## src/rtl/alu_mdu_if.sv

```systemverilog
// alu_mdu_if: request/response bundle between execute-stage control and the ALU/MDU
interface alu_mdu_if #(
    parameter int WIDTH = 32
);
    logic             start;
    logic             m_op;
    logic [3:0]       alu_ctrl;
    logic [2:0]       funct3;
    logic [WIDTH-1:0] a;
    logic [WIDTH-1:0] b;
    logic             ready;
    logic             busy;
    logic             done;
    logic [WIDTH-1:0] result;
    logic             zero;

    modport master (
        output start, m_op, alu_ctrl, funct3, a, b,
        input  ready, busy, done, result, zero
    );

    modport slave (
        input  start, m_op, alu_ctrl, funct3, a, b,
        output ready, busy, done, result, zero
    );
endinterface

```

## src/rtl/alu_mdu.sv

```systemverilog
// alu_mdu: single-cycle base ALU plus iterative RV32M multiply/divide behind start/ready/done
module alu_mdu #(
    parameter int WIDTH = 32,
    localparam int SHW = $clog2(WIDTH)
) (
    input logic      clk,
    input logic      reset_n,
    alu_mdu_if.slave bus
);
    typedef enum logic [1:0] {IDLE, MUL, DIV, DONE} state_t;
    state_t state, state_n;
    logic [SHW-1:0] cnt, sh;
    logic [1:0] f3;
    logic an, bn, accept, last, mul_op, div_fast, a_sg, b_sg, a_neg, b_neg;
    logic [WIDTH-1:0] opnd, ma, mb, alu_res, fast_res, m_res, q, r;
    logic [2*WIDTH-1:0] acc, acc_n, mul_n, div_n, prod;
    logic [WIDTH:0] sum, shd, diff;

    function automatic logic cond(input logic [WIDTH-1:0] v, input logic [2:0] f);
        return (f == 3'b000 || f == 3'b101 || f == 3'b111) ? v == '0 :
               (f == 3'b100 || f == 3'b110) ? v == WIDTH'(1) : f == 3'b001 && v != '0;
    endfunction

    assign bus.ready = state == IDLE || state == DONE;
    assign bus.busy = state == MUL || state == DIV;
    assign bus.done = state == DONE;
    assign accept = bus.start && bus.ready;
    assign last = cnt == SHW'(WIDTH - 1);
    assign sh = bus.b[SHW-1:0];
    assign mul_op = bus.m_op && !bus.funct3[2];
    assign div_fast = bus.b == '0 ||
                      (!bus.funct3[0] && bus.a == {1'b1, {(WIDTH-1){1'b0}}} && bus.b == '1);
    assign fast_res = bus.b == '0 ? (bus.funct3[1] ? bus.a : '1) : (bus.funct3[1] ? '0 : bus.a);

    // Signedness per op: DIV/REM both signed; MULH both; MULHSU only a
    assign a_sg = bus.funct3[2] ? !bus.funct3[0] : (bus.funct3[1:0] == 2'b01 || bus.funct3[1:0] == 2'b10);
    assign b_sg = bus.funct3[2] ? !bus.funct3[0] : bus.funct3[1:0] == 2'b01;
    assign a_neg = a_sg && bus.a[WIDTH-1];
    assign b_neg = b_sg && bus.b[WIDTH-1];
    assign ma = a_neg ? -bus.a : bus.a;
    assign mb = b_neg ? -bus.b : bus.b;

    // acc holds {partial product, multiplier} or {partial remainder, dividend/quotient}
    assign sum = {1'b0, acc[2*WIDTH-1:WIDTH]} + (acc[0] ? {1'b0, opnd} : '0);
    assign mul_n = {sum, acc[WIDTH-1:1]};
    assign shd = acc[2*WIDTH-1:WIDTH-1];
    assign diff = shd - {1'b0, opnd};
    assign div_n = diff[WIDTH] ? {shd[WIDTH-1:0], acc[WIDTH-2:0], 1'b0} : {diff[WIDTH-1:0], acc[WIDTH-2:0], 1'b1};
    assign acc_n = state == MUL ? mul_n : div_n;
    assign prod = (an ^ bn) ? -mul_n : mul_n;
    assign q = (an ^ bn) ? -div_n[WIDTH-1:0] : div_n[WIDTH-1:0];
    assign r = an ? -div_n[2*WIDTH-1:WIDTH] : div_n[2*WIDTH-1:WIDTH];
    assign m_res = state == MUL ? (f3 == 2'b00 ? prod[WIDTH-1:0] : prod[2*WIDTH-1:WIDTH]) : (f3[1] ? r : q);

    always_comb begin
        alu_res = '0;
        case (bus.alu_ctrl)
            4'b0000: alu_res = bus.a + bus.b;
            4'b0001: alu_res = bus.a - bus.b;
            4'b0010: alu_res = bus.a & bus.b;
            4'b0011: alu_res = bus.a | bus.b;
            4'b0100: alu_res = bus.a ^ bus.b;
            4'b0101: alu_res = {{(WIDTH-1){1'b0}}, $signed(bus.a) < $signed(bus.b)};
            4'b1001: alu_res = {{(WIDTH-1){1'b0}}, bus.a < bus.b};
            4'b0110: alu_res = bus.a << sh;
            4'b1000: alu_res = bus.a >> sh;
            4'b0111: alu_res = $signed(bus.a) >>> sh;
            default: alu_res = '0;
        endcase
    end

    always_ff @(posedge clk or negedge reset_n)
        if (!reset_n) state <= IDLE;
        else state <= state_n;

    always_comb begin
        state_n = state;
        if (bus.ready) state_n = !bus.start ? IDLE : mul_op ? MUL :
                                 (bus.m_op && !div_fast) ? DIV : DONE;
        else if (last) state_n = DONE;
    end

    always_ff @(posedge clk or negedge reset_n)
        if (!reset_n) begin
            bus.result <= '0;
            bus.zero <= 1'b0;
            cnt <= '0;
        end else if (accept) begin
            cnt <= '0;
            if (!bus.m_op) begin
                bus.result <= alu_res;
                bus.zero <= cond(alu_res, bus.funct3);
            end else if (state_n == DONE) begin
                bus.result <= fast_res;
                bus.zero <= 1'b0;
            end
        end else if (bus.busy) begin
            cnt <= cnt + 1'b1;
            if (last) begin
                bus.result <= m_res;
                bus.zero <= 1'b0;
            end
        end

    always_ff @(posedge clk)
        if (accept) begin
            f3 <= bus.funct3[1:0];
            an <= a_neg;
            bn <= b_neg;
            opnd <= mul_op ? ma : mb;
            acc <= {{WIDTH{1'b0}}, mul_op ? mb : ma};
        end else if (bus.busy) begin
            acc <= acc_n;
        end
endmodule

```

## src/flat_wrapper.sv

```systemverilog
// flat-port wrapper written by rule: the top's interface ports become plain ports
module alu_mdu_flat 
#(
    parameter int WIDTH = 32,
    localparam int SHW = $clog2(WIDTH)
)
  (clk, reset_n, bus_start, bus_m_op, bus_alu_ctrl, bus_funct3, bus_a, bus_b, bus_ready, bus_busy, bus_done, bus_result, bus_zero);
  alu_mdu_if #(.WIDTH(WIDTH)) bus_i ();
  input logic clk;
  input logic reset_n;
  input wire logic [$bits(bus_i.start)-1:0] bus_start;
  input wire logic [$bits(bus_i.m_op)-1:0] bus_m_op;
  input wire logic [$bits(bus_i.alu_ctrl)-1:0] bus_alu_ctrl;
  input wire logic [$bits(bus_i.funct3)-1:0] bus_funct3;
  input wire logic [$bits(bus_i.a)-1:0] bus_a;
  input wire logic [$bits(bus_i.b)-1:0] bus_b;
  output wire logic [$bits(bus_i.ready)-1:0] bus_ready;
  output wire logic [$bits(bus_i.busy)-1:0] bus_busy;
  output wire logic [$bits(bus_i.done)-1:0] bus_done;
  output wire logic [$bits(bus_i.result)-1:0] bus_result;
  output wire logic [$bits(bus_i.zero)-1:0] bus_zero;
  assign bus_i.start = bus_start;
  assign bus_i.m_op = bus_m_op;
  assign bus_i.alu_ctrl = bus_alu_ctrl;
  assign bus_i.funct3 = bus_funct3;
  assign bus_i.a = bus_a;
  assign bus_i.b = bus_b;
  assign bus_ready = bus_i.ready;
  assign bus_busy = bus_i.busy;
  assign bus_done = bus_i.done;
  assign bus_result = bus_i.result;
  assign bus_zero = bus_i.zero;
  alu_mdu #(.WIDTH(WIDTH)) u_core (.clk(clk), .reset_n(reset_n), .bus(bus_i));
endmodule
```

## config.mk

```make
export PLATFORM = asap7
export DESIGN_NAME = alu_mdu_flat
export DESIGN_NICKNAME = d
export VERILOG_FILES = /design/src/rtl/alu_mdu_if.sv /design/src/rtl/alu_mdu.sv /design/src/flat_wrapper.sv
export SDC_FILE = /design/constraint.sdc
export NUM_CORES = 1
export LEC_CHECK = 0
export BUFFER_PORTS_ARGS = -buffer_cell BUFx2_ASAP7_75t_R
export CAP_MARGIN = 20
export CORE_ASPECT_RATIO = 0.7
export CORE_UTILIZATION = 40
export CORNER = TC
export CTS_CLUSTER_DIAMETER = 40
export DETAILED_ROUTE_END_ITERATION = 16
export GPL_TIMING_DRIVEN = 1
export SYNTH_ARGS = -nofsm -noshare
export SYNTH_HDL_FRONTEND = slang
export SYNTH_SLANG_ARGS = --single-unit
```

## constraint.sdc

```tcl
# times in ps, capacitances in fF
create_clock -name clk -period 880 [get_ports clk]
set_clock_uncertainty 15 [all_clocks]
set_input_delay 176 -clock clk [delete_from_list [all_inputs] [get_ports clk]]
set_output_delay 176 -clock clk [all_outputs]
set_load 0.5 [all_outputs]
```

==> run_summary.xml, run 1 <==
<?xml version="1.0" encoding="UTF-8"?>
<metrics>
  <group name="clock_tree">
    <metric name="number_of_instances_resized_during_post_cts_repair" unit="">0</metric>
    <metric name="tritoncts" unit="">built</metric>
    <metric name="clock_sink_count" unit="">140</metric>
    <metric name="cts_post_setup_buffers_inserted" unit="">0</metric>
    <metric name="worst_skew_pair.late_latency" unit="ps">88</metric>
    <metric name="worst_setup_hold_path_clk_slew" unit="ps">13</metric>
    <metric name="clk_path_buf_depth" unit="">2</metric>
    <metric name="cts.htree.levels" unit="">4</metric>
    <metric name="clockRootBuffer" unit="">BUFx8</metric>
    <metric name="post_cts_hold_buffer_count" unit="">0</metric>
    <metric name="numCtsBuffers" unit="">17</metric>
  </group>
  <group name="floorplanning">
    <metric name="start_util" unit="%">40.22</metric>
    <metric name="die_width" unit="um">42.66</metric>
    <metric name="design.die.area" unit="sq mm">0.001300</metric>
    <metric name="core-area" unit="sq mm">0.001151</metric>
    <metric name="placementRows" unit="">105</metric>
    <metric name="num_io_pins" unit="">111</metric>
    <metric name="die_height" unit="um">30.47</metric>
  </group>
  <group name="logic_synthesis">
    <metric name="synth_seq_cells" unit="">140</metric>
    <metric name="area_contributors_post_synth" unit="">XNOR2x2 (10%), AO21x1 (8.5%), OA211x2 (7.6%)</metric>
    <metric name="post_synth_most_frequent_cells" unit="">AO21x1 (449), BUFx2 (358), AND2x2 (302), OA211x2 (300), XNOR2x2 (292)</metric>
    <metric name="post_synth.cell_area_avg" unit="sq um">0.1110</metric>
    <metric name="netlist-cell-type-count" unit="">49</metric>
    <metric name="syn_area" unit="sq um">463.0</metric>
    <metric name="ys_seq_area_share" unit="%">9.573</metric>
    <metric name="yosysTopAreaCellShare" unit="%">10.11</metric>
    <metric name="synth_area_leader_cell" unit="">XNOR2x2</metric>
    <metric name="yosys.cell_count.top_type" unit="">AO21x1</metric>
    <metric name="ys_dominant_reg_cell" unit="">DFFHQNx1</metric>
    <metric name="synth_async_sr_flop_share" unit="%">28.57</metric>
    <metric name="syn-instance-count" unit="">4171</metric>
    <metric name="yosysWarnings" unit="">1</metric>
  </group>
  <group name="routing">
    <metric name="number_of_remaining_drc_errors" unit="">0</metric>
    <metric name="drt-total-wl" unit="mm">16.73</metric>
    <metric name="via_per_inst" unit="">10.15</metric>
    <metric name="vias" unit="">43720</metric>
    <metric name="drt_pre_antenna_iters" unit="">5</metric>
    <metric name="drt_first_iter_violations" unit="">1245</metric>
    <metric name="routedWlPerCell" unit="um">3.885</metric>
    <metric name="postRouteAntennaNets" unit="">0</metric>
  </group>
  <group name="power_and_ir_drop">
    <metric name="vdd.ir_drop.worst" unit="mV">4.649</metric>
    <metric name="power.net_switching" unit="mW">2.198</metric>
    <metric name="power_density" unit="mW/mm^2">9746</metric>
    <metric name="gate_power_share" unit="%">81.8</metric>
    <metric name="p_total" unit="mW">4.545</metric>
    <metric name="clkPwrFrac" unit="%">5.5</metric>
    <metric name="power_switching_share" unit="%">48.36</metric>
    <metric name="static-leakage-power" unit="nW">371.8</metric>
    <metric name="seqPwrFrac" unit="%">12.7</metric>
    <metric name="cellInternalPower" unit="mW">2.347</metric>
  </group>
  <group name="timing">
    <metric name="setup_viol_count_final" unit="">0</metric>
    <metric name="tightest_slew" unit="ps">293.7</metric>
    <metric name="upper_clock_frequency_limit" unit="GHz">1.215</metric>
    <metric name="grt_setup_unrepaired" unit="">no</metric>
    <metric name="finalHoldWorstSlack" unit="ps">42.82</metric>
    <metric name="timing.setup.tns" unit="ps">0</metric>
    <metric name="timing.final.max_slew_violations" unit="">0</metric>
    <metric name="slew_headroom" unit="%">8.219</metric>
    <metric name="period_utilisation_layout" unit="%">93.55</metric>
    <metric name="layout_min_cycle_time" unit="ps">823.3</metric>
    <metric name="finalHoldViolCount" unit="">0</metric>
  </group>
  <group name="critical_path">
    <metric name="cp-end-kind" unit="">register</metric>
    <metric name="critical_path.max_fanout" unit="">19</metric>
    <metric name="crit_path_cell_trace" unit="">INVx1, AND2x2, FAx1, MAJx2, OA21x2, AO21x2, AO221x1, AOI211x1, BUFx6f, BUFx3, OR4x1, AND2x2, OR3x1, OR4x1, OA211x2, AO21x1, OA211x2, OA22x2</metric>
    <metric name="crit_arrival" unit="ps">882</metric>
    <metric name="slowest_stage" unit="">DFFHQNx1</metric>
    <metric name="worstSetupPathType" unit="">register to register</metric>
    <metric name="critPathMaxStageDelay" unit="ps">77</metric>
    <metric name="worst_ep_required_time" unit="ps">939</metric>
    <metric name="critical_path.startpoint_type" unit="">register</metric>
  </group>
  <group name="layout">
    <metric name="postLayoutCellArea" unit="sq um">466.4</metric>
    <metric name="fillCellCount" unit="">5882</metric>
    <metric name="fin_cells" unit="">4307</metric>
    <metric name="area_growth_syn_to_layout" unit="%">0.7244</metric>
    <metric name="nNetsFinal" unit="">4110</metric>
    <metric name="antennaDiodeCount" unit="">0</metric>
    <metric name="layout-drive-gt1-share" unit="%">45.03</metric>
  </group>
  <group name="global_routing">
    <metric name="global_route.overflow_total" unit="">0</metric>
    <metric name="first_global_vias" unit="">34180</metric>
    <metric name="grt_pass1_wl" unit="mm">23.06</metric>
    <metric name="grt_max_degree" unit="">91</metric>
    <metric name="groute.usage.overall" unit="%">14.69</metric>
  </group>
  <group name="placement">
    <metric name="numPlacedInstances" unit="">4275</metric>
    <metric name="gp_congestion" unit="">0.7018</metric>
    <metric name="dpl-instance-area" unit="sq um">459.3</metric>
    <metric name="placement.io_buffers" unit="">110</metric>
    <metric name="dp.final_hpwl" unit="mm">13.26</metric>
  </group>
  <group name="outcome">
    <metric name="run_status" unit="">finished clean</metric>
  </group>
  <group name="min_path">
    <metric name="hp-class" unit="">register to register</metric>
  </group>
  <group name="flow_run">
    <metric name="max_cap_viol_count" unit="">0</metric>
  </group>
</metrics>
-- state kept, by name, indices dropped and copies added (netlist names) --
register / flops
u_core.acc: 64
u_core.f3: 2
u_core.opnd: 32
u_core.bus.zero: 1
u_core.bn: 1
u_core.state: 2
u_core.cnt: 5
u_core.an: 1
u_core.bus.result: 32
-- worst paths after layout --
check	cells past startpoint	from	slack [ps]	endpoint
min in group asynchronous	1	reset_n	103	u_core.cnt[0]
worst min-delay path	1	u_core.bus.result[3]	43	u_core.bus.result[3]
worst max-delay path	18	u_core.opnd[0]	57	u_core.bus.result[22]
worst min register to register	1	u_core.bus.result[3]	43	u_core.bus.result[3]
max in group asynchronous	1	reset_n	677	u_core.bus.result[9]
worst max register to register	18	u_core.opnd[0]	57	u_core.bus.result[22]
-- layer usage --
metal  wire [um]  global-route usage [%]  up-vias
M1             -                       -    14850
M3          6538                   23.25     4595
M7             0                       0        -
M6            54                  0.3839        0
M5           192                   1.115       22
M4          3398                   8.321      268
M2          6549                   39.71    23980
-- critical path, delay by kind of cell, from the launching register on --
kind            cells  cell delay, ps
compound gates      8             296
flops               1              77
simple gates        5             219
fa+ha+maj           2              72
buf+inv             3             117
-- cells in the final DEF, fill, tap and decap left out, types with 52 or more instances in the layout --
cell type / Yosys / layout
AND2x2: 302 / 302
AND3x1: 147 / 147
AND4x1: 78 / 78
AO21x1: 449 / 449
AO221x1: 63 / 63
AOI21x1: 95 / 95
BUFx2: 358 / 111
BUFx3: 25 / 72
DFFHQNx1: 100 / 98
INVx1: 238 / 235
MAJx2: 77 / 77
NAND2x1: 208 / 208
NOR2x1: 159 / 159
OA211x2: 300 / 300
OA21x2: 288 / 288
OA22x2: 52 / 52
OAI21x1: 104 / 104
OR2x2: 119 / 119
OR3x1: 196 / 196
XNOR2x2: 292 / 292
XOR2x2: 68 / 68
-- cells by family after synthesis --
logic type / Yosys count / share of synthesized area, %
buffers and inverters: 640 / 8.723
xor gates and xnor gates: 363 / 12.58
adders and majority gates: 81 / 2.359
DFF: 140 / 9.573
and+or+nand+nor: 1335 / 26.51
AOI/OAI and AO/OA: 1611 / 40.25
other: 1 / 0.009447
-- per-stage QoR --
step | util, % | setup WS (ps)
3_3_place_gp | 39.89 | 61.00
5_1_grt | 40.51 | 47.73
6_report | 40.51 | 56.75
4_1_cts | 40.51 | 76.20
3_5_place_dp | 39.89 | 53.37
2_1_floorplan | - | 80.48
-- power by group through the flow --
stage / Clock, mW / Combinational [mW] / Sequential [mW]
6_report: 0.249 / 3.72 / 0.576
5_1_grt: 0.255 / 3.83 / 0.584
4_1_cts: 0.247 / 3.66 / 0.572
3_5_place_dp: 0 / 3.65 / 0.577
3_3_place_gp: 0 / 3.64 / 0.577
2_1_floorplan: 0 / 3.36 / 0.423
-- layout make-up --
class	count	area [sq um]	area share, %
tie cells	40	1.750	0.3752
well taps	263	7.669	1.644
clock buffers	21	5.861	1.257
repair buffers	194	16.20	3.473
inverters	248	11.04	2.367
flip-flops and latches	140	44.37	9.514
multi-input cells	3390	378.2	81.11
clock inverters	11	1.225	0.2626
No activity file was read; power rests on OpenSTA's default activity.
==> run 2: changes to the inputs <==
==> constraint.sdc (replaced) <==
# times in ps, capacitances in fF
create_clock -name clk -period 951 [get_ports clk]
set_clock_uncertainty 15 [all_clocks]
set_input_delay 190.2 -clock clk [delete_from_list [all_inputs] [get_ports clk]]
set_output_delay 190.2 -clock clk [all_outputs]
set_load 0.5 [all_outputs]
==> run 2 against run 1 <==
The flow now finishes with violations (slew limit). Sequential power fell by 3.8%. Via count fell by 0.36%. Global-route usage fell by 0.057 points. Worst hold slack got worse by 0.38 ps. Largest power group unchanged.
==> run_summary.xml, run 2 (same netlist as run 1, synthesis figures left out) <==
<?xml version="1.0" encoding="UTF-8"?>
<metrics>
  <group name="outcome">
    <metric name="run_status" unit="">finished with violations</metric>
    <metric name="violations" unit="">slew limit</metric>
  </group>
  <group name="floorplanning">
    <metric name="die_height" unit="um">30.47</metric>
    <metric name="num_io_pins" unit="">111</metric>
    <metric name="core-area" unit="sq mm">0.001151</metric>
    <metric name="die_width" unit="um">42.66</metric>
    <metric name="start_util" unit="%">40.22</metric>
    <metric name="design.die.area" unit="sq mm">0.001300</metric>
    <metric name="placementRows" unit="">105</metric>
  </group>
  <group name="global_routing">
    <metric name="groute.usage.overall" unit="%">14.63</metric>
    <metric name="grt_max_degree" unit="">151</metric>
    <metric name="first_global_vias" unit="">34320</metric>
    <metric name="global_route.overflow_total" unit="">0</metric>
    <metric name="grt_pass1_wl" unit="mm">22.92</metric>
  </group>
  <group name="routing">
    <metric name="number_of_remaining_drc_errors" unit="">0</metric>
    <metric name="route.m4.wl" unit="mm">3.367</metric>
    <metric name="postRouteAntennaNets" unit="">0</metric>
    <metric name="drt-total-wl" unit="mm">16.64</metric>
    <metric name="routedWlPerCell" unit="um">3.890</metric>
    <metric name="m3WireLength" unit="mm">6.341</metric>
    <metric name="vias" unit="">43560</metric>
    <metric name="drt_pre_antenna_iters" unit="">5</metric>
    <metric name="top_layer" unit="">M6</metric>
    <metric name="post_route_m2_wirelength" unit="mm">6.605</metric>
    <metric name="via_per_inst" unit="">10.18</metric>
    <metric name="drt_first_iter_violations" unit="">1346</metric>
  </group>
  <group name="layout">
    <metric name="postLayoutCellArea" unit="sq um">463.6</metric>
    <metric name="largest-register" unit="">u_core.acc</metric>
    <metric name="multi_input_logic_area" unit="sq um">378.2</metric>
    <metric name="area_growth_syn_to_layout" unit="%">0.1292</metric>
    <metric name="fillCellCount" unit="">5940</metric>
    <metric name="layout-drive-gt1-share" unit="%">44.63</metric>
    <metric name="largest_reg_flops" unit="">64</metric>
    <metric name="nNetsFinal" unit="">4081</metric>
    <metric name="antennaDiodeCount" unit="">0</metric>
    <metric name="mostFrequentLayoutCell" unit="">AO21x1</metric>
    <metric name="reg_top3" unit="">u_core.acc x64, u_core.bus.result x32, u_core.opnd x32</metric>
    <metric name="fin_cells" unit="">4278</metric>
    <metric name="area_of_all_sequential_standard_cells" unit="sq um">44.37</metric>
    <metric name="layout.cells.most_common_list" unit="">AO21x1 (449), AND2x2 (302), OA211x2 (300)</metric>
  </group>
  <group name="clock_tree">
    <metric name="worst_skew_pair.late_latency" unit="ps">87</metric>
    <metric name="clk_path_buf_depth" unit="">2</metric>
    <metric name="worst_setup_hold_path_clk_slew" unit="ps">13</metric>
    <metric name="tritoncts" unit="">built</metric>
    <metric name="number_of_instances_resized_during_post_cts_repair" unit="">0</metric>
    <metric name="clock_sink_count" unit="">140</metric>
    <metric name="numCtsBuffers" unit="">17</metric>
    <metric name="cts_post_setup_buffers_inserted" unit="">0</metric>
    <metric name="clockRootBuffer" unit="">BUFx8</metric>
    <metric name="cts.htree.levels" unit="">4</metric>
    <metric name="post_cts_hold_buffer_count" unit="">0</metric>
  </group>
  <group name="placement">
    <metric name="gp_congestion" unit="">0.6820</metric>
    <metric name="placement.io_buffers" unit="">110</metric>
    <metric name="numPlacedInstances" unit="">4246</metric>
    <metric name="dpl-instance-area" unit="sq um">456.4</metric>
    <metric name="dp.final_hpwl" unit="mm">13.17</metric>
  </group>
  <group name="power_and_ir_drop">
    <metric name="power_density" unit="mW/mm^2">9032</metric>
    <metric name="power_switching_share" unit="%">48.48</metric>
    <metric name="power.net_switching" unit="mW">2.030</metric>
    <metric name="gate_power_share" unit="%">81.3</metric>
    <metric name="seqPwrFrac" unit="%">13.2</metric>
    <metric name="p_total" unit="mW">4.187</metric>
    <metric name="vdd.ir_drop.worst" unit="mV">3.274</metric>
    <metric name="cellInternalPower" unit="mW">2.157</metric>
    <metric name="clkPwrFrac" unit="%">5.5</metric>
    <metric name="static-leakage-power" unit="nW">367.9</metric>
  </group>
  <group name="min_path">
    <metric name="hp-class" unit="">register to register</metric>
    <metric name="whs_path_depth" unit="">1</metric>
    <metric name="min_delay_worst_endpoint" unit="">u_core.bus.result[7]</metric>
    <metric name="timing.hold.worst.start" unit="">u_core.bus.result[7]</metric>
  </group>
  <group name="timing">
    <metric name="tightest_slew" unit="ps">410.0</metric>
    <metric name="finalHoldViolCount" unit="">0</metric>
    <metric name="timing.final.max_slew_violations" unit="">61</metric>
    <metric name="period_utilisation_layout" unit="%">91.39</metric>
    <metric name="grt_setup_unrepaired" unit="">no</metric>
    <metric name="timing.setup.tns" unit="ps">0</metric>
    <metric name="upper_clock_frequency_limit" unit="GHz">1.151</metric>
    <metric name="layout_min_cycle_time" unit="ps">869.1</metric>
    <metric name="setup_viol_count_final" unit="">0</metric>
    <metric name="slew_headroom" unit="%">-28.13</metric>
  </group>
  <group name="critical_path">
    <metric name="critical_path.startpoint_type" unit="">register</metric>
    <metric name="r2r_cells" unit="">17</metric>
    <metric name="critical_path.max_fanout" unit="">28</metric>
    <metric name="critPathMaxStageDelay" unit="ps">75</metric>
    <metric name="r2r_end" unit="">u_core.bus.result[30]</metric>
    <metric name="r2r_start" unit="">u_core.opnd[0]</metric>
    <metric name="cp-end-kind" unit="">register</metric>
    <metric name="crit_path_cell_trace" unit="">INVx1, AND2x2, FAx1, MAJx2, OA21x2, AO21x2, AO221x1, AOI211x1, BUFx3, NOR2x2, OAI21x1, OR3x1, OR4x1, OA211x2, AO21x1, OA222x2, OA22x2</metric>
    <metric name="worstSetupPathType" unit="">register to register</metric>
    <metric name="reg2reg_setup_slack" unit="ps">82</metric>
    <metric name="worst_ep_required_time" unit="ps">1009</metric>
    <metric name="crit_arrival" unit="ps">927</metric>
    <metric name="slowest_stage" unit="">DFFHQNx1</metric>
  </group>
  <group name="flow_run">
    <metric name="max_cap_viol_count" unit="">0</metric>
  </group>
</metrics>
==> run 2: area by class of cell <==
| class | count | share of cell area [%] |
|---|---|---|
| well taps | 263 | 1.654 |
| inverters | 248 | 2.381 |
| tie cells | 40 | 0.3774 |
| multi-input cells | 3390 | 81.59 |
| repair buffers | 165 | 2.884 |
| clock inverters | 11 | 0.2642 |
| flip-flops and latches | 140 | 9.570 |
| clock buffers | 21 | 1.280 |
==> run 2: worst max-delay path, delay by kind of cell (launching register included) <==
| kind | cells | cell delay (ps) |
|---|---|---|
| compound gates | 9 | 351 |
| fa+ha+maj | 2 | 79 |
| buf+inv | 2 | 84 |
| flops | 1 | 75 |
| simple gates | 4 | 227 |
==> run 2: power by group through the flow <==
stage,Combinational [mW],Sequential (mW),Clock [mW]
2_1_floorplan,3.11,0.391,0
3_3_place_gp,3.33,0.555,0
3_5_place_dp,3.34,0.555,0
4_1_cts,3.35,0.551,0.230
5_1_grt,3.50,0.563,0.236
6_report,3.40,0.554,0.230
==> run 2: how the worst max path moves through the flow <==
stage	cells after the start	slack, ps	from	end
2_1_floorplan	23	151	u_core.acc[0]	u_core.bus.result[24]
3_3_place_gp	15	86	bus_a[3]	u_core.bus.result[3]
3_5_place_dp	15	83	bus_a[2]	u_core.bus.result[3]
4_1_cts	17	119	u_core.opnd[0]	u_core.bus.result[30]
5_1_grt	17	85	u_core.opnd[0]	u_core.bus.result[30]
6_report	17	82	u_core.opnd[0]	u_core.bus.result[30]
==> run 2: stage by stage <==
step	worst slack, ps	hold WS [ps]	util, %
floorplan	151.5	40.19	-
detailed placement	83.06	42.37	39.65
global placement	86.08	42.22	39.65
global route	84.57	43.62	40.27
CTS	119.4	42.08	40.27
finish	81.92	42.44	40.27
==> run 2: routing by layer <==
metal  vias up  GRT usage [%]
M1       14790              -
M2       23870          38.99
M3        4559          22.61
M4         309          9.208
M5          31          1.412
M6           0         0.6046
M7           -              0
